Note: the PDK is modified. The flow below ran on ASAP7 with modified .lib files, in which the cells' delays, pin capacitances and power were randomly rescaled. The results are therefore not those of the original ASAP7. The other PDK files (.lef, .gds, wire RC) are unchanged.

$ cat config.mk
export PLATFORM = asap7
export DESIGN_NAME = uart_cmd_ctrl
export DESIGN_NICKNAME = d
export VERILOG_FILES = /design/src/rtl/uart_cmd_ctrl.sv
export SDC_FILE = /design/constraint.sdc
export NUM_CORES = 1
export LEC_CHECK = 0
export BUFFER_PORTS_ARGS = -buffer_cell BUFx2_ASAP7_75t_R
export CORE_ASPECT_RATIO = 2
export CORE_MARGIN = 2
export CORE_UTILIZATION = 51
export CORNER = WC
export DETAILED_ROUTE_END_ITERATION = 16
export GPL_TIMING_DRIVEN = 0
export PLACE_DENSITY = 0.74
export REMOVE_ABC_BUFFERS = 1
export SLEW_MARGIN = 30
export SYNTH_ARGS = -nofsm -noshare
export SYNTH_HDL_FRONTEND = slang
export SYNTH_SLANG_ARGS = --single-unit
export WC_NLDM_LIB_FILES = /design/modified/asap7sc7p5t_AO_RVT_SS_nldm_211120.lib /design/modified/asap7sc7p5t_INVBUF_RVT_SS_nldm_220122.lib /design/modified/asap7sc7p5t_OA_RVT_SS_nldm_211120.lib /design/modified/asap7sc7p5t_SIMPLE_RVT_SS_nldm_211120.lib /design/modified/asap7sc7p5t_SEQ_RVT_SS_nldm_220123.lib
$ cat constraint.sdc
# times in ps, capacitances in fF
create_clock -name clk -period 675 [get_ports clk]
set_input_delay 101.25 -clock clk [delete_from_list [all_inputs] [get_ports clk]]
set_output_delay 101.25 -clock clk [all_outputs]
set_load 2 [all_outputs]
$ cat src/rtl/uart_cmd_ctrl.sv
// Parses 4-byte HEADER/ADDR/DATA/CHK write frames from UART byte strobes into a 16x8 register file.
// Commit/drop pulses one cycle after the deciding byte; no back-pressure, stalled frames time out.
module uart_cmd_ctrl #(
    parameter int         TIMEOUT_CYCLES = 208320,
    parameter logic [7:0] HEADER         = 8'hAA
) (
    input  logic       clk,
    input  logic       rst_n,
    input  logic       rx_valid,
    input  logic [7:0] rx_data,
    input  logic [3:0] rd_addr,
    output logic [7:0] rd_data,
    output logic       wr_en,
    output logic [3:0] wr_addr,
    output logic [7:0] wr_data,
    output logic       frame_err,
    output logic [7:0] err_cnt,
    output logic       busy
);

    typedef enum logic [1:0] {IDLE, GET_ADDR, GET_DATA, GET_CHK} state_t;

    // Terminal compare is one below TIMEOUT_CYCLES-1 so the drop lands on the
    // edge where the counter would reach TIMEOUT_CYCLES-1.
    localparam logic [17:0] TMO_TERM = 18'(TIMEOUT_CYCLES - 2);

    state_t      state, state_nxt;
    logic [7:0]  regs [16];
    logic [3:0]  addr_q;
    logic [7:0]  data_q;
    logic [17:0] tmo_cnt;
    logic        tmo_hit;
    logic        commit;
    logic        drop;

    // A byte arriving on the terminal cycle takes priority over the timeout.
    assign tmo_hit = (state != IDLE) && !rx_valid && (tmo_cnt == TMO_TERM);
    assign busy    = (state != IDLE);
    assign rd_data = regs[rd_addr];

    always_comb begin
        state_nxt = state;
        commit    = 1'b0;
        drop      = 1'b0;
        case (state)
            IDLE: begin
                if (rx_valid && rx_data == HEADER) state_nxt = GET_ADDR;
            end
            GET_ADDR: begin
                if (rx_valid) begin
                    if (rx_data[7:4] != 4'h0) begin
                        drop      = 1'b1;
                        state_nxt = IDLE;
                    end else begin
                        state_nxt = GET_DATA;
                    end
                end
            end
            GET_DATA: begin
                if (rx_valid) state_nxt = GET_CHK;
            end
            GET_CHK: begin
                if (rx_valid) begin
                    if (rx_data == ({4'h0, addr_q} ^ data_q)) commit = 1'b1;
                    else                                      drop   = 1'b1;
                    state_nxt = IDLE;
                end
            end
            default: state_nxt = IDLE;
        endcase
        if (tmo_hit) begin
            drop      = 1'b1;
            state_nxt = IDLE;
        end
    end

    always_ff @(posedge clk or negedge rst_n) begin
        if (!rst_n) begin
            state     <= IDLE;
            addr_q    <= 4'h0;
            data_q    <= 8'h00;
            tmo_cnt   <= 18'd0;
            wr_en     <= 1'b0;
            wr_addr   <= 4'h0;
            wr_data   <= 8'h00;
            frame_err <= 1'b0;
            err_cnt   <= 8'h00;
            for (int i = 0; i < 16; i++) regs[i] <= 8'h00;
        end else begin
            state     <= state_nxt;
            wr_en     <= commit;
            frame_err <= drop;
            if (state == IDLE || rx_valid || tmo_hit) tmo_cnt <= 18'd0;
            else                                      tmo_cnt <= tmo_cnt + 18'd1;
            if (state == GET_ADDR && rx_valid) addr_q <= rx_data[3:0];
            if (state == GET_DATA && rx_valid) data_q <= rx_data;
            if (commit) begin
                regs[addr_q] <= data_q;
                wr_addr      <= addr_q;
                wr_data      <= data_q;
            end
            if (drop && err_cnt != 8'hFF) err_cnt <= err_cnt + 8'h01;
        end
    end

endmodule

$ cat asap7_excerpts/config.mk
# From asap7/config.mk (excerpt)
# A value set with ?= is a default, which the design's own settings replace.
export DONT_USE_CELLS          = *x1p*_ASAP7* *xp*_ASAP7*
export DONT_USE_CELLS          += SDF* ICG*
export PLACE_DENSITY ?= 0.60
export MIN_ROUTING_LAYER       ?= M2
export MIN_CLK_ROUTING_LAYER   ?= M4
export MAX_ROUTING_LAYER       ?= M7
$ cat asap7_excerpts/tech.lef
# From asap7/lef/asap7_tech_1x_201209.lef (excerpt)
LAYER M1
  TYPE ROUTING ;
  DIRECTION VERTICAL ;
  PITCH 0.036 ;
  WIDTH 0.018 ;
END M1
LAYER M2
  TYPE ROUTING ;
  DIRECTION HORIZONTAL ;
  WIDTH 0.018 ;
  PITCH 0.045 0.036 ;
END M2
LAYER M3
  TYPE ROUTING ;
  DIRECTION VERTICAL ;
  PITCH 0.036 ;
  WIDTH 0.018 ;
END M3
LAYER M4
  TYPE ROUTING ;
  DIRECTION HORIZONTAL ;
  PITCH 0.048 ;
  WIDTH 0.024 ;
END M4
LAYER M5
  TYPE ROUTING ;
  DIRECTION VERTICAL ;
  PITCH 0.048 ;
  WIDTH 0.024 ;
END M5
LAYER M6
  TYPE ROUTING ;
  DIRECTION HORIZONTAL ;
  PITCH 0.064 ;
  WIDTH 0.032 ;
END M6
LAYER M7
  TYPE ROUTING ;
  DIRECTION VERTICAL ;
  PITCH 0.064 ;
  WIDTH 0.032 ;
  TYPE ROUTING ;
  DIRECTION VERTICAL ;
END M7
# From asap7/lef/asap7sc7p5t_28_R_1x_220121a.lef (excerpt)
SITE asap7sc7p5t
  CLASS CORE ;
  SIZE 0.054 BY 0.270 ;
END asap7sc7p5t
$ cat asap7_excerpts/setRC.tcl
# From asap7/setRC.tcl (excerpt)
# kohm/um and fF/um, for estimates until the routed wires are extracted.
set_layer_rc -layer M2 -resistance 4.62311E-02 -capacitance 1.84542E-01
set_layer_rc -layer M3 -resistance 3.63251E-02 -capacitance 1.53955E-01
set_layer_rc -layer M4 -resistance 2.03083E-02 -capacitance 1.89434E-01
set_layer_rc -layer M5 -resistance 1.93005E-02 -capacitance 1.71593E-01
set_layer_rc -layer M6 -resistance 1.18619E-02 -capacitance 1.76146E-01
set_layer_rc -layer M7 -resistance 1.25311E-02 -capacitance 1.47030E-01
set_wire_rc -signal -resistance 3.23151E-02 -capacitance 1.73323E-01
set_wire_rc -clock -resistance 5.13971E-02 -capacitance 1.44549E-01
$ cat asap7_excerpts/modified/cells.lib
/* modified .lib: these are not the original PDK's values */
/* An excerpt, not the whole library; the values are the modified ones that the flow read. It holds,
   for a selection of cell families, the type with the most total area after synthesis of run 1. It
   also covers part of the worst setup path after synthesis of run 1. Delay tables are given for
   some arcs of that path, cut to the rows and columns near its slews and loads. Where several
   tables fit an arc's edges, the slowest sets its delay; tables that set no delay on this path are
   left out. The other tables are samples, cut to their first index points. All files have the units
   and conditions of the first. Other cells, attributes and tables are omitted. */
/* /design/modified/asap7sc7p5t_AO_RVT_SS_nldm_211120.lib (modified) */
library (asap7sc7p5t_AO_RVT_SS_nldm_211120) {
  delay_model : table_lookup;
  capacitive_load_unit (1,ff);
  leakage_power_unit : "1pW";
  time_unit : "1ps";
  voltage_unit : "1V";
  input_threshold_pct_fall : 50;
  input_threshold_pct_rise : 50;
  nom_voltage : 0.63;
  output_threshold_pct_fall : 50;
  output_threshold_pct_rise : 50;
  slew_lower_threshold_pct_fall : 10;
  slew_lower_threshold_pct_rise : 10;
  slew_upper_threshold_pct_fall : 90;
  slew_upper_threshold_pct_rise : 90;
  lu_table_template (delay_template_7x7_x1) {
    variable_1 : input_net_transition;
    variable_2 : total_output_net_capacitance;
  }
  power_lut_template (power_template_7x7_x1) {
    variable_1 : input_transition_time;
    variable_2 : total_output_net_capacitance;
  }
  cell (AOI21x1_ASAP7_75t_R) {
    area : 0.11664;
    leakage_power () {
      value : 3816.5;
    }
    pin (Y) {
      direction : output;
      function : "(!A1 * !B) + (!A2 * !B)";
      timing () {
        related_pin : "A1";
        timing_sense : negative_unate;
        timing_type : combinational;
        cell_rise (delay_template_7x7_x1) {
          index_1 ("5, 10, 20");
          index_2 ("0.36, 0.72");
          values ( \
            "16.6214, 20.0137", \
            "18.2621, 21.6791", \
            "21.3671, 24.951" \
          );
        }
      }
      internal_power () {
        related_pin : "B";
        when : "(!A1 * !A2)";
        rise_power (power_template_7x7_x1) {
          index_1 ("5, 10");
          index_2 ("0.36, 0.72, 1.44");
          values ( \
            "0.31703, 0.320912, 0.324688", \
            "0.311567, 0.313625, 0.318969" \
          );
        }
      }
    }
    pin (A1) {
      direction : input;
      capacitance : 0.916211;
      rise_capacitance : 0.908521;
      fall_capacitance : 0.916211;
    }
    pin (A2) {
      direction : input;
      capacitance : 0.787963;
      rise_capacitance : 0.787963;
      fall_capacitance : 0.785962;
    }
    pin (B) {
      direction : input;
      capacitance : 0.949051;
      rise_capacitance : 0.949051;
      fall_capacitance : 0.947174;
    }
  }
}
/* /design/modified/asap7sc7p5t_INVBUF_RVT_SS_nldm_220122.lib (modified) */
library (asap7sc7p5t_INVBUF_RVT_SS_nldm_211120) {
  lu_table_template (delay_template_7x7_x1) {
    variable_1 : input_net_transition;
    variable_2 : total_output_net_capacitance;
  }
  cell (BUFx12f_ASAP7_75t_R) {
    area : 0.26244;
    pin (Y) {
      direction : output;
      function : "A";
      timing () {
        related_pin : "A";
        timing_sense : positive_unate;
        timing_type : combinational;
        cell_fall (delay_template_7x7_x1) {
          index_1 ("40, 80");
          index_2 ("5.76, 11.52, 23.04");
          values ( \
            "53.1397, 58.4095, 67.0535", \
            "67.8838, 73.4364, 82.4999" \
          );
        }
      }
    }
    pin (A) {
      direction : input;
      capacitance : 1.82766;
      rise_capacitance : 1.82766;
      fall_capacitance : 1.82685;
    }
  }
  cell (BUFx2_ASAP7_75t_R) {
    area : 0.0729;
    leakage_power () {
      value : 2960.86;
    }
    pin (Y) {
      direction : output;
      function : "A";
    }
    pin (A) {
      direction : input;
      capacitance : 0.42546;
      rise_capacitance : 0.42546;
      fall_capacitance : 0.425355;
    }
  }
  cell (BUFx6f_ASAP7_75t_R) {
    area : 0.1458;
    pin (Y) {
      direction : output;
      function : "A";
      timing () {
        related_pin : "A";
        timing_sense : positive_unate;
        timing_type : combinational;
        cell_fall (delay_template_7x7_x1) {
          index_1 ("20, 40");
          index_2 ("2.88, 5.76, 11.52");
          values ( \
            "42.6361, 47.6449, 56.0004", \
            "52.8194, 57.8624, 66.1741" \
          );
        }
      }
    }
    pin (A) {
      direction : input;
      capacitance : 0.940162;
      rise_capacitance : 0.940162;
      fall_capacitance : 0.939137;
    }
  }
  cell (INVx1_ASAP7_75t_R) {
    area : 0.04374;
    leakage_power () {
      value : 1407.24;
    }
    pin (Y) {
      direction : output;
      function : "!A";
      timing () {
        related_pin : "A";
        timing_sense : negative_unate;
        timing_type : combinational;
        cell_rise (delay_template_7x7_x1) {
          index_1 ("5, 10, 20");
          index_2 ("0.72, 1.44, 2.88");
          values ( \
            "10.5322, 15.5007, 25.3114", \
            "12.4078, 17.4106, 27.2326", \
            "16.1226, 21.2305, 31.0745" \
          );
        }
      }
    }
    pin (A) {
      direction : input;
      capacitance : 0.648218;
      rise_capacitance : 0.648218;
      fall_capacitance : 0.647485;
    }
  }
}
/* /design/modified/asap7sc7p5t_OA_RVT_SS_nldm_211120.lib (modified) */
library (asap7sc7p5t_OA_RVT_SS_nldm_211120) {
  lu_table_template (delay_template_7x7_x1) {
    variable_1 : input_net_transition;
    variable_2 : total_output_net_capacitance;
  }
  cell (OA211x2_ASAP7_75t_R) {
    area : 0.11664;
    leakage_power () {
      value : 2850.79;
    }
    pin (Y) {
      direction : output;
      function : "(A1 * B * C) + (A2 * B * C)";
    }
    pin (A1) {
      direction : input;
      capacitance : 0.371065;
      rise_capacitance : 0.369044;
      fall_capacitance : 0.371065;
    }
    pin (A2) {
      direction : input;
      capacitance : 0.39475;
      rise_capacitance : 0.39475;
      fall_capacitance : 0.394381;
    }
    pin (B) {
      direction : input;
      capacitance : 0.299252;
      rise_capacitance : 0.299252;
      fall_capacitance : 0.295147;
    }
    pin (C) {
      direction : input;
      capacitance : 0.307628;
      rise_capacitance : 0.307628;
      fall_capacitance : 0.301981;
    }
  }
  cell (OA21x2_ASAP7_75t_R) {
    area : 0.10206;
    pin (Y) {
      direction : output;
      function : "(A1 * B) + (A2 * B)";
      timing () {
        related_pin : "B";
        timing_sense : positive_unate;
        timing_type : combinational;
        when : "(A1 * !A2)";
        cell_rise (delay_template_7x7_x1) {
          index_1 ("20, 40, 80");
          index_2 ("1.44, 2.88");
          values ( \
            "32.419, 37.7493", \
            "36.9725, 42.2997", \
            "44.5663, 50.0487" \
          );
        }
      }
    }
    pin (A1) {
      direction : input;
      capacitance : 0.420664;
      rise_capacitance : 0.416831;
      fall_capacitance : 0.420664;
    }
    pin (A2) {
      direction : input;
      capacitance : 0.445198;
      rise_capacitance : 0.445198;
      fall_capacitance : 0.444559;
    }
    pin (B) {
      direction : input;
      capacitance : 0.435919;
      rise_capacitance : 0.435919;
      fall_capacitance : 0.430949;
    }
  }
}
/* /design/modified/asap7sc7p5t_SIMPLE_RVT_SS_nldm_211120.lib (modified) */
library (asap7sc7p5t_SIMPLE_RVT_SS_nldm_211120) {
  lu_table_template (delay_template_7x7_x1) {
    variable_1 : input_net_transition;
    variable_2 : total_output_net_capacitance;
  }
  power_lut_template (power_template_7x7_x1) {
    variable_1 : input_transition_time;
    variable_2 : total_output_net_capacitance;
  }
  cell (AND2x2_ASAP7_75t_R) {
    area : 0.08748;
    leakage_power () {
      value : 2122.95;
    }
    pin (Y) {
      direction : output;
      function : "(A * B)";
      timing () {
        related_pin : "A";
        timing_sense : positive_unate;
        timing_type : combinational;
        cell_rise (delay_template_7x7_x1) {
          index_1 ("5, 10");
          index_2 ("1.44, 2.88, 5.76");
          values ( \
            "25.4984, 30.6112, 39.6162", \
            "26.7834, 31.8936, 40.9049" \
          );
        }
      }
      internal_power () {
        related_pin : "B";
        rise_power (power_template_7x7_x1) {
          index_1 ("5, 10, 20");
          index_2 ("1.44, 2.88");
          values ( \
            "0.147179, 0.153592", \
            "0.145379, 0.151367", \
            "0.141615, 0.147161" \
          );
        }
      }
    }
    pin (A) {
      direction : input;
      capacitance : 0.429596;
      rise_capacitance : 0.429596;
      fall_capacitance : 0.419668;
    }
    pin (B) {
      direction : input;
      capacitance : 0.470772;
      rise_capacitance : 0.470292;
      fall_capacitance : 0.470772;
    }
  }
  cell (NAND2x1_ASAP7_75t_R) {
    area : 0.08748;
    leakage_power () {
      value : 1897.01;
    }
    pin (Y) {
      direction : output;
      function : "(!A) + (!B)";
      timing () {
        related_pin : "B";
        timing_sense : negative_unate;
        timing_type : combinational;
        cell_rise (delay_template_7x7_x1) {
          index_1 ("40, 80, 160");
          index_2 ("0.72, 1.44, 2.88");
          values ( \
            "23.1055, 29.3877, 39.2225", \
            "30.7731, 39.3122, 52.6255", \
            "41.2719, 53.0757, 71.5333" \
          );
        }
      }
    }
    pin (A) {
      direction : input;
      capacitance : 0.813911;
      rise_capacitance : 0.813911;
      fall_capacitance : 0.78533;
    }
    pin (B) {
      direction : input;
      capacitance : 0.813511;
      rise_capacitance : 0.81343;
      fall_capacitance : 0.813511;
    }
  }
  cell (NOR2x1_ASAP7_75t_R) {
    area : 0.08748;
    leakage_power () {
      value : 1379.58;
    }
    pin (Y) {
      direction : output;
      function : "(!A * !B)";
      timing () {
        related_pin : "A";
        timing_sense : negative_unate;
        timing_type : combinational;
        cell_rise (delay_template_7x7_x1) {
          index_1 ("5, 10");
          index_2 ("0.72, 1.44, 2.88");
          values ( \
            "18.8253, 25.103, 37.5212", \
            "21.0287, 27.3529, 39.8222" \
          );
        }
      }
    }
    pin (A) {
      direction : input;
      capacitance : 1.14705;
      rise_capacitance : 1.11397;
      fall_capacitance : 1.14705;
    }
    pin (B) {
      direction : input;
      capacitance : 1.1659;
      rise_capacitance : 1.1659;
      fall_capacitance : 1.1638;
    }
  }
  cell (OR3x1_ASAP7_75t_R) {
    area : 0.08748;
    leakage_power () {
      value : 1129.64;
    }
    pin (Y) {
      direction : output;
      function : "(A) + (B) + (C)";
      timing () {
        related_pin : "B";
        timing_sense : positive_unate;
        timing_type : combinational;
        cell_fall (delay_template_7x7_x1) {
          index_1 ("20, 40, 80");
          index_2 ("1.44, 2.88, 5.76");
          values ( \
            "41.9343, 49.3376, 62.0543", \
            "45.5152, 52.887, 65.6171", \
            "51.8465, 59.4823, 72.3174" \
          );
        }
      }
    }
    pin (A) {
      direction : input;
      capacitance : 0.538195;
      rise_capacitance : 0.538195;
      fall_capacitance : 0.53747;
    }
    pin (B) {
      direction : input;
      capacitance : 0.500685;
      rise_capacitance : 0.494223;
      fall_capacitance : 0.500685;
    }
    pin (C) {
      direction : input;
      capacitance : 0.501196;
      rise_capacitance : 0.49244;
      fall_capacitance : 0.501196;
    }
  }
  cell (TIEHIx1_ASAP7_75t_R) {
    area : 0.04374;
    leakage_power () {
      value : 2.05391;
    }
    pin (H) {
      direction : output;
      function : "1";
    }
  }
  cell (XNOR2x1_ASAP7_75t_R) {
    area : 0.17496;
    pin (Y) {
      direction : output;
      function : "(A * B) + (!A * !B)";
      timing () {
        related_pin : "A";
        timing_sense : positive_unate;
        timing_type : combinational;
        when : "B";
        cell_fall (delay_template_7x7_x1) {
          index_1 ("20, 40, 80");
          index_2 ("0.72, 1.44");
          values ( \
            "29.4925, 32.7526", \
            "35.2944, 38.6777", \
            "43.793, 47.3946" \
          );
        }
      }
    }
    pin (A) {
      direction : input;
      capacitance : 1.25379;
      rise_capacitance : 1.24304;
      fall_capacitance : 1.25379;
    }
    pin (B) {
      direction : input;
      capacitance : 1.26173;
      rise_capacitance : 1.25654;
      fall_capacitance : 1.26173;
    }
  }
  cell (XNOR2x2_ASAP7_75t_R) {
    area : 0.16038;
    leakage_power () {
      value : 4001.55;
    }
    pin (Y) {
      direction : output;
      function : "(A * B) + (!A * !B)";
    }
    pin (A) {
      direction : input;
      capacitance : 0.811972;
      rise_capacitance : 0.811239;
      fall_capacitance : 0.811972;
    }
    pin (B) {
      direction : input;
      capacitance : 0.772912;
      rise_capacitance : 0.772912;
      fall_capacitance : 0.696283;
    }
  }
}
/* /design/modified/asap7sc7p5t_SEQ_RVT_SS_nldm_220123.lib (modified) */
library (asap7sc7p5t_SEQ_RVT_SS_nldm_220123) {
  lu_table_template (delay_template_7x7) {
    variable_1 : input_net_transition;
    variable_2 : total_output_net_capacitance;
  }
  power_lut_template (passive_power_template_7x1) {
    variable_1 : input_transition_time;
  }
  cell (DFFASRHQNx1_ASAP7_75t_R) {
    area : 0.37908;
    leakage_power () {
      value : 5686.23;
    }
    pin (QN) {
      direction : output;
      function : "IQN";
      timing () {
        related_pin : "CLK";
        timing_sense : non_unate;
        timing_type : rising_edge;
        cell_fall (delay_template_7x7) {
          index_1 ("5, 10");
          index_2 ("0.72, 1.44, 2.88, 5.76");
          values ( \
            "108.466, 121.093, 140.257, 167.999", \
            "110.939, 123.595, 142.763, 170.486" \
          );
        }
      }
    }
    pin (CLK) {
      direction : input;
      capacitance : 0.351525;
      rise_capacitance : 0.351525;
      fall_capacitance : 0.351051;
      internal_power () {
        when : "(!D * !RESETN * !SETN * !QN)";
        rise_power (passive_power_template_7x1) {
          index_1 ("5, 10, 20");
          values ( \
            "0.246231, 0.244407, 0.241519" \
          );
        }
      }
    }
    pin (D) {
      direction : input;
      capacitance : 0.427527;
      rise_capacitance : 0.427527;
      fall_capacitance : 0.422571;
    }
    pin (RESETN) {
      direction : input;
      capacitance : 0.57026;
      rise_capacitance : 0.57026;
      fall_capacitance : 0.567863;
    }
    pin (SETN) {
      direction : input;
      capacitance : 0.831392;
      rise_capacitance : 0.831392;
      fall_capacitance : 0.830979;
    }
    ff (IQN,IQNN) {
      clear : "!SETN";
      clocked_on : "CLK";
      next_state : "!D";
      preset : "!RESETN";
    }
  }
}
(results with the modified .lib)
* The excerpt's cells in the synthesized netlist of run 1
** Cells by type
- DFFASRHQNx1 :: count 182, total area 68.993 um^2
- AOI21x1 :: count 120, total area 13.997 um^2
- AND2x2 :: count 126, total area 11.022 um^2
- NAND2x1 :: count 99, total area 8.661 um^2
- OA211x2 :: count 57, total area 6.648 um^2
- BUFx2 :: count 70, total area 5.103 um^2
- INVx1 :: count 98, total area 4.287 um^2
- OR3x1 :: count 48, total area 4.199 um^2
- OA21x2 :: count 29, total area 2.960 um^2
- BUFx6f :: count 16, total area 2.333 um^2
- XNOR2x2 :: count 12, total area 1.925 um^2
- NOR2x1 :: count 17, total area 1.487 um^2
- BUFx12f :: count 5, total area 1.312 um^2
- XNOR2x1 :: count 2, total area 0.350 um^2
- TIEHIx1 :: count 1, total area 0.044 um^2
- types not in the excerpt (21) :: count 158, total area 16.782 um^2
- all cells :: count 1040, total area 150.101 um^2

* Worst setup path after synthesis of run 1, arc by arc
No wires, ideal clock.
** Launch
- Path kind :: flip-flop to flip-flop
- Launch clock arrival :: 0.0 ps
** Arcs
- DFFASRHQNx1 :: arc CLK -> QN, edges rise -> fall, input transition 0.0 ps, load capacitance 1.83 fF, arc delay 123.7 ps
- BUFx12f :: arc A -> Y, edges fall -> fall, input transition 66.1 ps, load capacitance 8.85 fF, arc delay 65.7 ps
- XNOR2x1 :: arc A -> Y, edges fall -> fall, input transition 26.2 ps, load capacitance 0.46 fF, arc delay 30.1 ps
- OR5x1 :: arc E -> Y, edges fall -> fall, input transition 14.9 ps, load capacitance 0.51 fF, arc delay 58.0 ps
- OR4x1 :: arc D -> Y, edges fall -> fall, input transition 19.6 ps, load capacitance 0.94 fF, arc delay 50.5 ps
- BUFx6f :: arc A -> Y, edges fall -> fall, input transition 20.3 ps, load capacitance 9.77 fF, arc delay 53.6 ps
- BUFx6f :: arc A -> Y, edges fall -> fall, input transition 34.9 ps, load capacitance 5.01 fF, arc delay 53.9 ps
- OR3x1 :: arc B -> Y, edges fall -> fall, input transition 24.1 ps, load capacitance 4.55 fF, arc delay 57.4 ps
- NAND2x1 :: arc B -> Y, edges fall -> rise, input transition 45.8 ps, load capacitance 0.44 fF, arc delay 21.6 ps
- OA21x2 :: arc B -> Y, edges rise -> rise, input transition 29.5 ps, load capacitance 0.43 fF, arc delay 30.8 ps
- BUFx2 :: arc A -> Y, edges rise -> rise, input transition 13.2 ps, load capacitance 0.43 fF, arc delay 35.1 ps
** At the end point
- Arrival time :: 580.5 ps
- Data required time :: 628.5 ps
- Slack :: 47.9 ps

(results with the modified .lib)
==> results of run 1 <==
-- kinds of logic (layout without fill, tap and decap cells) --
family                 count (synthesis)  in the layout  synth area share [%]
AO/OA/AOI/OAI                        262            262                  19.4
flip-flops                           182            182                  46.0
XOR/XNOR                              18             18                  1.94
AND/OR/NAND/NOR                      381            381                  23.5
buffers and inverters                196            252                  9.15
other                                  1            182                0.0291
-- cells in the final DEF (no fill, tap or decap), types with 4 or more instances in the layout --
cell	synthesis	routed
DFFASRHQNx1	182	182
TIEHIx1	1	182
AND2x2	126	126
AOI21x1	120	120
NAND2x1	99	99
INVx1	98	95
BUFx3	3	59
OA211x2	57	57
OR3x1	48	48
BUFx2	70	42
AND3x1	42	41
AO21x1	40	40
OA21x2	29	29
BUFx16f	0	22
OR2x2	20	20
NOR2x1	17	17
OAI21x1	13	13
XNOR2x2	12	12
AND3x4	10	10
INVx3	0	7
BUFx8	0	7
OR5x1	5	5
BUFx6f	16	5
XOR2x2	4	4
INVx4	1	4
OR4x1	5	4
BUFx12f	5	4
-- metal layers --
| metal | GRT usage [%] | wire length, um | up-vias |
|---|---|---|---|
| M5 | 1.88 | 59 | 2 |
| M4 | 2.01 | 215 | 46 |
| M2 | 15.3 | 954 | 5486 |
| M7 | 0.0858 | 3 | - |
| M3 | 21.2 | 1930 | 460 |
| M6 | 0 | 0 | 2 |
| M1 | - | - | 3658 |
-- power groups by stage --
stage | registers [mW] | clock network, mW | logic (mW)
2_1_floorplan | 0.299 | 0 | 0.0798
3_3_place_gp | 0.319 | 0 | 0.107
3_5_place_dp | 0.272 | 0 | 0.202
4_1_cts | 0.264 | 0.313 | 0.211
5_1_grt | 0.264 | 0.322 | 0.223
6_report | 0.264 | 0.311 | 0.215
-- registers in the layout, summed over array words and instances, names as in the netlist --
register and flops:
addr_q 4, regs 128, tmo_cnt 18, state 2, frame_err 1, err_cnt 8
wr_data 8, wr_en 1, data_q 8, wr_addr 4
-- through the flow --
step	instances	TNS (ps)	worst slack (ps)	utilization, %
2_1_floorplan	1124	-11234	-101	-
4_1_cts	1451	0	1.08	59.8
5_1_grt	1455	-34.2	-11.2	60.0
3_5_place_dp	1402	-7864	-115	56.8
3_3_place_gp	1347	-67857	-429	54.3
6_report	1455	0	7.49	60.0
-- critical path, cell delays in order --
cell	delay, ps
BUFx10	54
BUFx16f	66
BUFx16f	52
INVx2	28
OA211x2	57
AO21x1	48
AO21x1	53
AO21x1	50
BUFx3	47
-- cell type report --
class	instances	area, um2	area share (%)
clock buffer	23	6.56	3.78
clock inverter	9	0.685	0.395
inverter	99	4.45	2.56
multi-input combinational	661	67.4	38.8
sequential	182	69.0	39.7
tap	178	5.19	2.99
tie	182	7.96	4.58
timing repair buffer	121	12.5	7.18
-- final timing paths --
| check | start | end | cells after the start |
|---|---|---|---|
| worst max-delay path | rd_addr[0] | rd_data[7] | 9 |
| worst min-delay path | rx_data[7] | data_q[7]$_DFFE_PN0P_ | 2 |
| worst max register to register | state[1]$_DFFE_PN0P_ | err_cnt[2]$_DFFE_PN0P_ | 6 |
| worst min register to register | wr_data[4]$_DFFE_PN0P_ | wr_data[4]$_DFFE_PN0P_ | 1 |
| max in group asynchronous | rst_n | regs[48]$_DFFE_PN0P_ | 5 |
| min in group asynchronous | rst_n | tmo_cnt[0]$_DFF_PN0_ | 3 |
-- what timing repair did --
| action | 4_1_cts | 5_1_grt |
|---|---|---|
| cloned | 2 | 0 |
| hold buffers | 9 | 0 |
| pin swaps | 1 | 3 |
| setup buffers | 7 | 4 |
| endpoints found under the setup margin | 130 | 71 |
| endpoints found under the hold margin | 34 | 0 |
| gates resized for setup | 7 | 8 |
==> results.md, run 1 <==
* Net Sw Frac at between 20% and 30%
* Fraction of layout instances using a drive strength above 1 at 33.1%
* HPWL after detailed placement at roughly 2400 um
* Cell types with the highest counts after synthesis: DFFASRHQNx1, AND2x2, AOI21x1, NAND2x1, INVx1
* Sequential share of power at 33.4%
* Synthesized cell area at roughly 150 um2
* Post-synthesis register bit count at approximately 180
* Average wire length per cell after detail routing at 2.17 um
* Chip width at 16.1 um
* Routed via count divided by cell count at approximately 6.6
* Maximum achievable frequency at roughly 1500 MHz
* Fill cell instance count of the final layout at 1471
* Count of unique library cells instantiated by Yosys at 36
* Clock network latency to the later pin of the worst-skew pair at 168 ps
* Core area at 289 um2
* Total power at around 0.8 mW
* Number of max-slew violations in the final report at 0
* Clock sink total at 182
* Final layout net count at approximately 1300
* Final Setup Violations at 0
* Max-Cap Viols at 0
* Endpoint required time on the critical path at between 500 and 600 ps
* Arrival time reported for the critical path endpoint at 566 ps
* Number of rows created at floorplan at 89
* Internal power consumption at about 0.58 mW
* Worst hold slack at 0.625 ps
* Area post-placement at about 160 um2
* Worst hold path type: input port to flop
* Sequential element share of the synthesized area at 46.0%
* Initial Util at 51.9%
* Clock tree from TritonCTS: done
* Gate count of the mapped netlist at 1040
* Slew of the pin with the lowest slew margin at between 200 and 250 ps
* H-Tree Depth at 4
* Most instantiated library cell after synthesis: DFFASRHQNx1
* Crit Path Class: input port to output pin
* Overall overflow remaining after global route at 0
* NetSw at 0.211 mW
* Top cell type by total area after synthesis: DFFASRHQNx1
* Layout overhead on the synthesized area at 15.7%
* Number of DRC violations after detailed-routing iteration 0 at 173
* Cell types occupying the most area after synthesis: DFFASRHQNx1, AOI21x1, AND2x2
* Max Buffers Root-to-Sink at 2
* Share of total power in the clock network at 39.4%
* Count of vias placed by the detailed router at 9654
* Post-route ant nets at 0
* Post-Synthesis Mean Instance Area at 0.144 um2
* Setup slack of the worst register-to-register path at 29 ps
* Antenna Cells at 0
* Total of warnings raised by yosys at 1
* Count of TritonRoute iterations in the first routing pass at 4
* Total CTS buffers at 17
* Post-CTS clock slew at the launch and capture registers of the worst setup and hold paths at roughly 29 ps
* Weighted congestion at the end of routability-driven global placement at 0.565
* Startpoint Class: input port
* Layout Cell Area excl Fill at roughly 170 um2
* Setup skew after layout at between 10 and 15 ps
* Type of element capturing the critical path: output pin
* Commonest register cell after synthesis: DFFASRHQNx1
* Final clock period utilization by the worst path at 98.9%
* Crit Path Max Fanout at 30
* Proportion of register bits with asynchronous set or reset after synthesis at 100%
* Remaining DRCs at 0
* I/O Pins at 46
* Number of buffers added on ports at 45
* Leak pwr at about 2700 nW
* Proportion of netlist area held by the largest area contributor at 46.0%
* Die extent in y at 28.3 um
* Wirelength, routed at 3160 um
* Via count of the first global-routing pass at 9086
* Largest net degree at the start of global routing at 43
* Global-route wire length before repair at 4910 um
* Max rail drop VDD at 2320 uV
* Die footprint at 456 um2
* Pwr per Cell Area at 4550 nW/um2
* Headroom to the max-slew limit at 35.4%
* Cell chosen for the clock root: BUFx8
* Run status: complete, no violations
* Portion of total power attributed to combinational logic at 27.3%
* Unrepaired setup endpoints after global routing: true
* Min Tclk post-route at about 670 ps
* Total count of hold-check failures in the final report at 0
* Total track usage at under 10%
No activity file was read; power rests on OpenSTA's default activity.
==> inputs of run 2 (changes only) <==
ABC_AREA = 1   (was unset)
(results with the modified .lib)
==> run 2 against run 1 <==
Net effect:
- sequential power up 6%
- sequential share of layout area fell by 3.1 points
- final area rose by 8.4%
- power rose by 14%
- first-iteration DRC count rose by 28%
- hold slack improved by 9.1 ps
- maximum frequency is 0.53% higher
- synthesized cell count increased by 8.8%
- via count up 14%
- global-route usage grew 0.48 points
- count of clock-buffer cells in the layout down 1
- critical path type unchanged
- largest cell class is now multi-input gates
==> results.md, run 2 <==
* Cell types with the highest counts after synthesis: OAI21x1, DFFASRHQNx1, AO21x1, INVx2, INVx1
* Max Buffers Root-to-Sink at 2 (unchanged)
* Number of instances in the placed design at 1516 (+8.1%)
* Cell type group with the largest total delay on the critical path: buffers and inverters
* TNS Setup at 0 ps (unchanged)
* Pwr per Cell Area at 4780 nW/um2 (+4.9%)
* Number of buffers added on ports at 45 (unchanged)
* Final layout net count at 1383 (+8.1%)
* Core area at 309 um2 (+6.6%)
* Post-route ant nets at 0 (unchanged)
* Cell with the biggest individual delay on the critical path: BUFx16f
* Most flop-heavy register: regs
* Leak pwr at 3250 nW (+19%)
* Clock sink total at 182 (unchanged)
* Count of vias placed by the detailed router at 10972 (+14%)
* Count of TritonRoute iterations in the first routing pass at 3 (-1)
* Antenna Cells at 0 (unchanged)
* Number of flip-flops in the largest register at 128 (unchanged)
* Layout overhead on the synthesized area at 17.8%
* Cell chosen for the clock root: BUFx8
* Weighted congestion at the end of routability-driven global placement at 0.551 (-2.6%)
* Number of max-slew violations in the final report at 0 (unchanged)
* Final clock period utilization by the worst path at 98.4% (-0.53 points)
* Total count of hold-check failures in the final report at 0 (unchanged)
* Type of element capturing the critical path: output pin
* Non-filler cells in the finished layout at 1565 (+7.6%)
* Post-synthesis register bit count at 182 (unchanged)
* Total track usage at 8.98% (+0.48 points)
* Wirelength, routed at 3450 um (+9.2%)
* Fill cell instance count of the final layout at 1458 (-0.88%)
* Final Setup Violations at 0 (unchanged)
* Combined buffer and inverter count along the critical path at 5 (unchanged)
* Proportion of netlist area held by the largest area contributor at 43.2% (-2.8 points)
* Headroom to the max-slew limit at 46.8% (+11 points)
* Unrepaired setup endpoints after global routing: true
* Clock tree from TritonCTS: done
* Commonest non-fill, non-tap cells in the layout: OAI21x1, DFFASRHQNx1, TIEHIx1
* Max rail drop VDD at 2530 uV (+9.1%)
* Initial Util at 51.8% (-0.085 points)
* Endpoint required time on the critical path at 574 ps (about the same)
* H-Tree Depth at 4 (unchanged)
* Cell repeated most along the worst path: AO21x1
* Number of rows created at floorplan at 92 (+3.4%)
* Crit Path Max Fanout at 25 (-17%)
* Arrival time reported for the critical path endpoint at 563 ps (-4 ps)
* Global-route wire length before repair at 5420 um (+10%)
* Startpoint Class: input port
* Chip width at 16.5 um (+2.4%)
* Proportion of register bits with asynchronous set or reset after synthesis at 100% (unchanged)
* Commonest register cell after synthesis: DFFASRHQNx1
* Gate count of the mapped netlist at 1132 (+8.8%)
* Clock network latency to the later pin of the worst-skew pair at 168 ps (about the same)
* Delay of the slowest cell on the worst path at 67 ps (about the same)
* Worst hold path type: input port to flop
* Run status: complete, no violations
* Overall overflow remaining after global route at 0 (unchanged)
* Most common library cell in the layout ignoring fill and taps: OAI21x1
* Post-CTS clock slew at the launch and capture registers of the worst setup and hold paths at 29 ps (about the same)
* I/O Pins at 46 (unchanged)
* Largest net degree at the start of global routing at 40 (-7.0%)
* Worst path cell trace: BUFx5 -> BUFx16f -> INVx4 -> BUFx12f -> AO21x1 -> AO21x1 -> NAND2x1 -> OAI21x1 -> OAI22x1 -> BUFx2
* Max-Cap Viols at 0 (unchanged)
* Total power at 0.899 mW (+14%)
* Setup slack of the worst register-to-register path at 11 ps (-18 ps)
* Min Tclk post-route at 664 ps (-3.55 ps)
* Synthesized cell area at 160 um2 (+6.4%)
* Remaining DRCs at 0 (unchanged)
* Total CTS buffers at 17 (unchanged)
* Top cell type by total area after synthesis: DFFASRHQNx1
* Fraction of layout instances using a drive strength above 1 at 28.1% (-5.0 points)
* Routed via count divided by cell count at 7.01 (+5.7%)
* HPWL after detailed placement at 2530 um (+6.4%)
* Count of unique library cells instantiated by Yosys at 30 (-17%)
* Via count of the first global-routing pass at 10189 (+12%)
* Total of warnings raised by yosys at 1 (unchanged)
* Crit Path Class: input port to output pin
* Maximum achievable frequency at 1510 MHz (+0.53%)
* Cell types occupying the most area after synthesis: DFFASRHQNx1, OAI21x1, AO21x1
* Die footprint at 479 um2 (+5.2%)
* Number of DRC violations after detailed-routing iteration 0 at 222 (+28%)
* Largest registers ranked by flip-flop count: regs (128), tmo_cnt (18)
* Most instantiated library cell after synthesis: OAI21x1
* Post-Synthesis Mean Instance Area at 0.141 um2 (-2.2%)
* Setup skew after layout at 11.3 ps (-0.559 ps)
* Sequential element share of the synthesized area at 43.2% (-2.8 points)
* Average wire length per cell after detail routing at 2.20 um (+1.5%)
* Slew of the pin with the lowest slew margin at 170 ps (-36.6 ps)
* Die extent in y at 29.0 um (+2.7%)
==> run 2: worst paths after layout <==
| path | depth (start not counted) | to | start |
|---|---|---|---|
| max in group asynchronous | 4 | err_cnt[5]$_DFFE_PN0P_ | rst_n |
| min in group asynchronous | 3 | tmo_cnt[15]$_DFF_PN0_ | rst_n |
| max reg2reg | 11 | regs[4]$_DFFE_PN0P_ | addr_q[1]$_DFFE_PN0P_ |
| min reg2reg | 3 | regs[93]$_DFFE_PN0P_ | regs[93]$_DFFE_PN0P_ |
| max | 10 | rd_data[1] | rd_addr[0] |
| min | 4 | wr_en$_DFF_PN0_ | rx_data[4] |
==> run 2: tightest hold or removal path, delay by kind of cell <==
family	cells	cell delay, ps
buf+inv	1	38
simple gates	3	71
==> run 2: logic make-up (layout without fill, tap and decap cells) <==
| kind of cell | Yosys count | after routing | share of synthesized area [%] |
|---|---|---|---|
| buffers and inverters | 288 | 356 | 11.3 |
| AO/OA/AOI/OAI | 459 | 459 | 30.9 |
| XOR/XNOR | 21 | 21 | 2.14 |
| flip-flops | 182 | 182 | 43.2 |
| AND/OR/NAND/NOR | 181 | 181 | 12.5 |
| other | 1 | 182 | 0.0274 |
==> run 2: metal layers <==
metal | part of all wire, % | vias to the layer above | track usage (%) | wire, um
M1 | - | 3961 | - | -
M2 | 32 | 6269 | 19.2 | 1100
M3 | 54 | 674 | 19.5 | 1870
M4 | 11 | 68 | 2.17 | 367
M5 | 3.1 | 0 | 2.71 | 108
M6 | 0 | 0 | 0 | 0
M7 | 0 | - | 0 | 0
==> run 2: final cells by class <==
class                      instances  area [um2]  share of cell area [%]
inverter                         209        11.4                    6.07
multi-input combinational        661        72.9                    38.8
clock buffer                      22        5.93                    3.15
timing repair buffer             115        14.9                    7.94
tap                              184        5.37                    2.85
clock inverter                    10       0.656                   0.349
tie                              182        7.96                    4.23
sequential                       182        69.0                    36.7
==> run 2: metrics by stage <==
| step | utilization (%) | instance area (um2) | worst slack, ps | hold slack [ps] |
|---|---|---|---|---|
| after global routing | 61.0 | 188 | -1.39 | 1.67 |
| final | 61.0 | 188 | 11.0 | 9.76 |
| after floorplan | - | 161 | -162 | 63.1 |
| after global placement | 54.9 | 169 | -550 | 115 |
| after CTS | 60.9 | 188 | 0.954 | 2.79 |
| after detailed placement | 58.1 | 179 | -252 | 116 |
==> run 2: repair_timing <==
item,4_1_cts,5_1_grt
setup buffers,17,1
endpoints found under the hold margin,33,1
pin swaps,2,2
endpoints found under the setup margin,125,63
hold buffers,3,1
cloned,1,2
==> run 2: report_power, final <==
part,internal (mW),switching (mW),leakage (nW)
logic,0.145,0.184,2320
registers,0.263,0.0154,713
clock network,0.200,0.0881,218
total,0.608,0.288,3250
==> inputs of run 3 (changes only) <==
PLACE_DENSITY = unset   (was 0.74)
PLACE_DENSITY_LB_ADDON = 0.15   (was unset)
(results with the modified .lib)
==> run 3 against run 2 <==
Net effect:
- combinational power down 2%
- largest cell class unchanged
- clock skew up 2.1 ps
- via count down 0.98%
- worst setup slack better by 3.3 ps
- power up 2.8%
- non-clock buffer count down 5
- clock power up 12%
- routed wire length down 0.41%
- hold slack worse by 2.1 ps
- die area unchanged
- final area down 0.38%
- critical path depth unchanged
==> results.md, run 3 (synthesis gave the netlist of run 2 again) <==
* Run status: complete, no violations
* Fill cell instance count of the final layout at 1601 (+9.8%)
* Overall overflow remaining after global route at 0 (unchanged)
* Most flop-heavy register: regs
* H-Tree Depth at 4 (unchanged)
* Fraction of layout instances using a drive strength above 1 at 27.5% (-0.55 points)
* Delay of the slowest cell on the worst path at 71 ps (+4 ps)
* Total CTS buffers at 17 (unchanged)
* Die extent in y at 29.0 um (unchanged)
* Arrival time reported for the critical path endpoint at 559 ps (-3 ps)
* Total power at 0.924 mW (+2.8%)
* Cell with the biggest individual delay on the critical path: BUFx12f
* Clock tree from TritonCTS: done
* Largest registers ranked by flip-flop count: regs (128), tmo_cnt (18)
* Pwr per Cell Area at 4930 nW/um2 (+3.2%)
* Headroom to the max-slew limit at 46.2% (-0.57 points)
* Core area at 309 um2 (unchanged)
* Max Buffers Root-to-Sink at 2 (unchanged)
* Remaining DRCs at 0 (unchanged)
* Total count of hold-check failures in the final report at 0 (unchanged)
* Crit Path Max Fanout at 24 (-4.0%)
* Post-route ant nets at 0 (unchanged)
* Routed via count divided by cell count at 6.96 (-0.67%)
* Commonest non-fill, non-tap cells in the layout: OAI21x1, DFFASRHQNx1, TIEHIx1
* Die footprint at 479 um2 (unchanged)
* Initial Util at 51.8% (unchanged)
* Count of vias placed by the detailed router at 10864 (-0.98%)
* Type of element capturing the critical path: output pin
* Maximum achievable frequency at 1510 MHz (+0.49%)
* Global-route wire length before repair at 5410 um (-0.15%)
* Layout overhead on the synthesized area at 17.4%
* HPWL after detailed placement at 2450 um (-3.2%)
* Most common library cell in the layout ignoring fill and taps: OAI21x1
* Endpoint required time on the critical path at 574 ps (about the same)
* Average wire length per cell after detail routing at 2.20 um (about the same)
* Clock network latency to the later pin of the worst-skew pair at 170 ps (+2 ps)
* Count of TritonRoute iterations in the first routing pass at 4 (+1)
* Worst hold path type: input port to async pin
* Cell chosen for the clock root: BUFx8
* Number of instances in the placed design at 1512 (-0.26%)
* Clock sink total at 182 (unchanged)
* Number of rows created at floorplan at 92 (unchanged)
* Wirelength, routed at 3440 um (-0.41%)
* Non-filler cells in the finished layout at 1560 (-0.32%)
* Max rail drop VDD at 2660 uV (+5.0%)
* Antenna Cells at 0 (unchanged)
* Total track usage at 8.94% (-0.042 points)
* Setup skew after layout at 13.3 ps (+2.06 ps)
* Via count of the first global-routing pass at 10149 (-0.39%)
* Number of flip-flops in the largest register at 128 (unchanged)
* Slew of the pin with the lowest slew margin at 172 ps (+1.82 ps)
* Post-CTS clock slew at the launch and capture registers of the worst setup and hold paths at 29 ps (about the same)
* Final Setup Violations at 0 (unchanged)
* Final layout net count at 1378 (-0.36%)
* I/O Pins at 46 (unchanged)
* Worst path cell trace: BUFx6f -> BUFx12f -> INVx3 -> BUFx12f -> AO21x1 -> AO21x1 -> NAND2x1 -> OAI21x1 -> OAI22x1 -> BUFx3
* Final clock period utilization by the worst path at 97.9% (-0.48 points)
* Min Tclk post-route at 661 ps (-3.27 ps)
* Number of buffers added on ports at 45 (unchanged)
* Weighted congestion at the end of routability-driven global placement at 0.567 (+2.9%)
* Chip width at 16.5 um (unchanged)
* Crit Path Class: input port to output pin
* Largest net degree at the start of global routing at 41 (+2.5%)
* Max-Cap Viols at 0 (unchanged)
* Number of DRC violations after detailed-routing iteration 0 at 305 (+37%)
* Number of max-slew violations in the final report at 0 (unchanged)
* Startpoint Class: input port
* Leak pwr at 3200 nW (-1.5%)
==> run 3: final timing paths <==
| path | from | end | slack [ps] | depth (start not counted) |
|---|---|---|---|---|
| min | rst_n | tmo_cnt[16]$_DFF_PN0_ | 8 | 3 |
| max reg2reg | data_q[5]$_DFFE_PN0P_ | regs[60]$_DFFE_PN0P_ | 24 | 10 |
| max in group asynchronous | rst_n | err_cnt[0]$_DFFE_PN0P_ | 446 | 5 |
| min in group clk | rx_data[6] | wr_en$_DFF_PN0_ | 10 | 4 |
| min reg2reg | regs[127]$_DFFE_PN0P_ | regs[127]$_DFFE_PN0P_ | 115 | 3 |
| max | rd_addr[0] | rd_data[5] | 14 | 10 |
==> run 3: worst max-delay path: cells and delay by family <==
family / cells / cell delay (ps)
AO/OA/AOI/OAI: 4 / 152
buffers and inverters: 5 / 271
AND/OR/NAND/NOR: 1 / 25
==> run 3: layout make-up <==
class,count,area (um2),area share (%)
inverters,209,11.4,6.10
clock buffers,24,6.91,3.69
repair buffers,110,13.5,7.18
flip-flops and latches,182,69.0,36.8
multi-input cells,661,72.8,38.8
tie cells,182,7.96,4.25
clock inverters,8,0.598,0.319
well taps,184,5.37,2.86
==> run 3: metal layers <==
layer  wire, um  track usage, %
M7            2          0.0469
M6            0          0.0131
M5           84            2.31
M4          252            1.61
M3         1920            20.1
M2         1180            19.1
==> run 3: what timing repair did <==
item / in CTS / in global routing
hold endpoints to repair: 36 / 1
setup buffers: 13 / 7
pin swaps: 1 / 0
hold buffers: 3 / 1
setup endpoints to repair: 128 / 41
==> run 3: through the flow <==
stage	hold slack, ps	area, um2	setup slack (ps)	setup TNS [ps]	utilization [%]
6_report	7.68	188	14.3	0	60.8
5_1_grt	0.587	188	-0.423	-0.423	60.8
4_1_cts	1.20	187	0.321	0	60.7
3_5_place_dp	115	179	-282	-19483	57.9
3_3_place_gp	115	169	-584	-77005	54.9
2_1_floorplan	63.1	161	-162	-22440	-
==> run 3: power breakdown <==
group / leakage, nW / internal (mW) / switching (mW) / total (mW)
combinational: 2240 / 0.139 / 0.182 / 0.323
sequential: 713 / 0.263 / 0.0140 / 0.278
clock: 253 / 0.231 / 0.0920 / 0.323
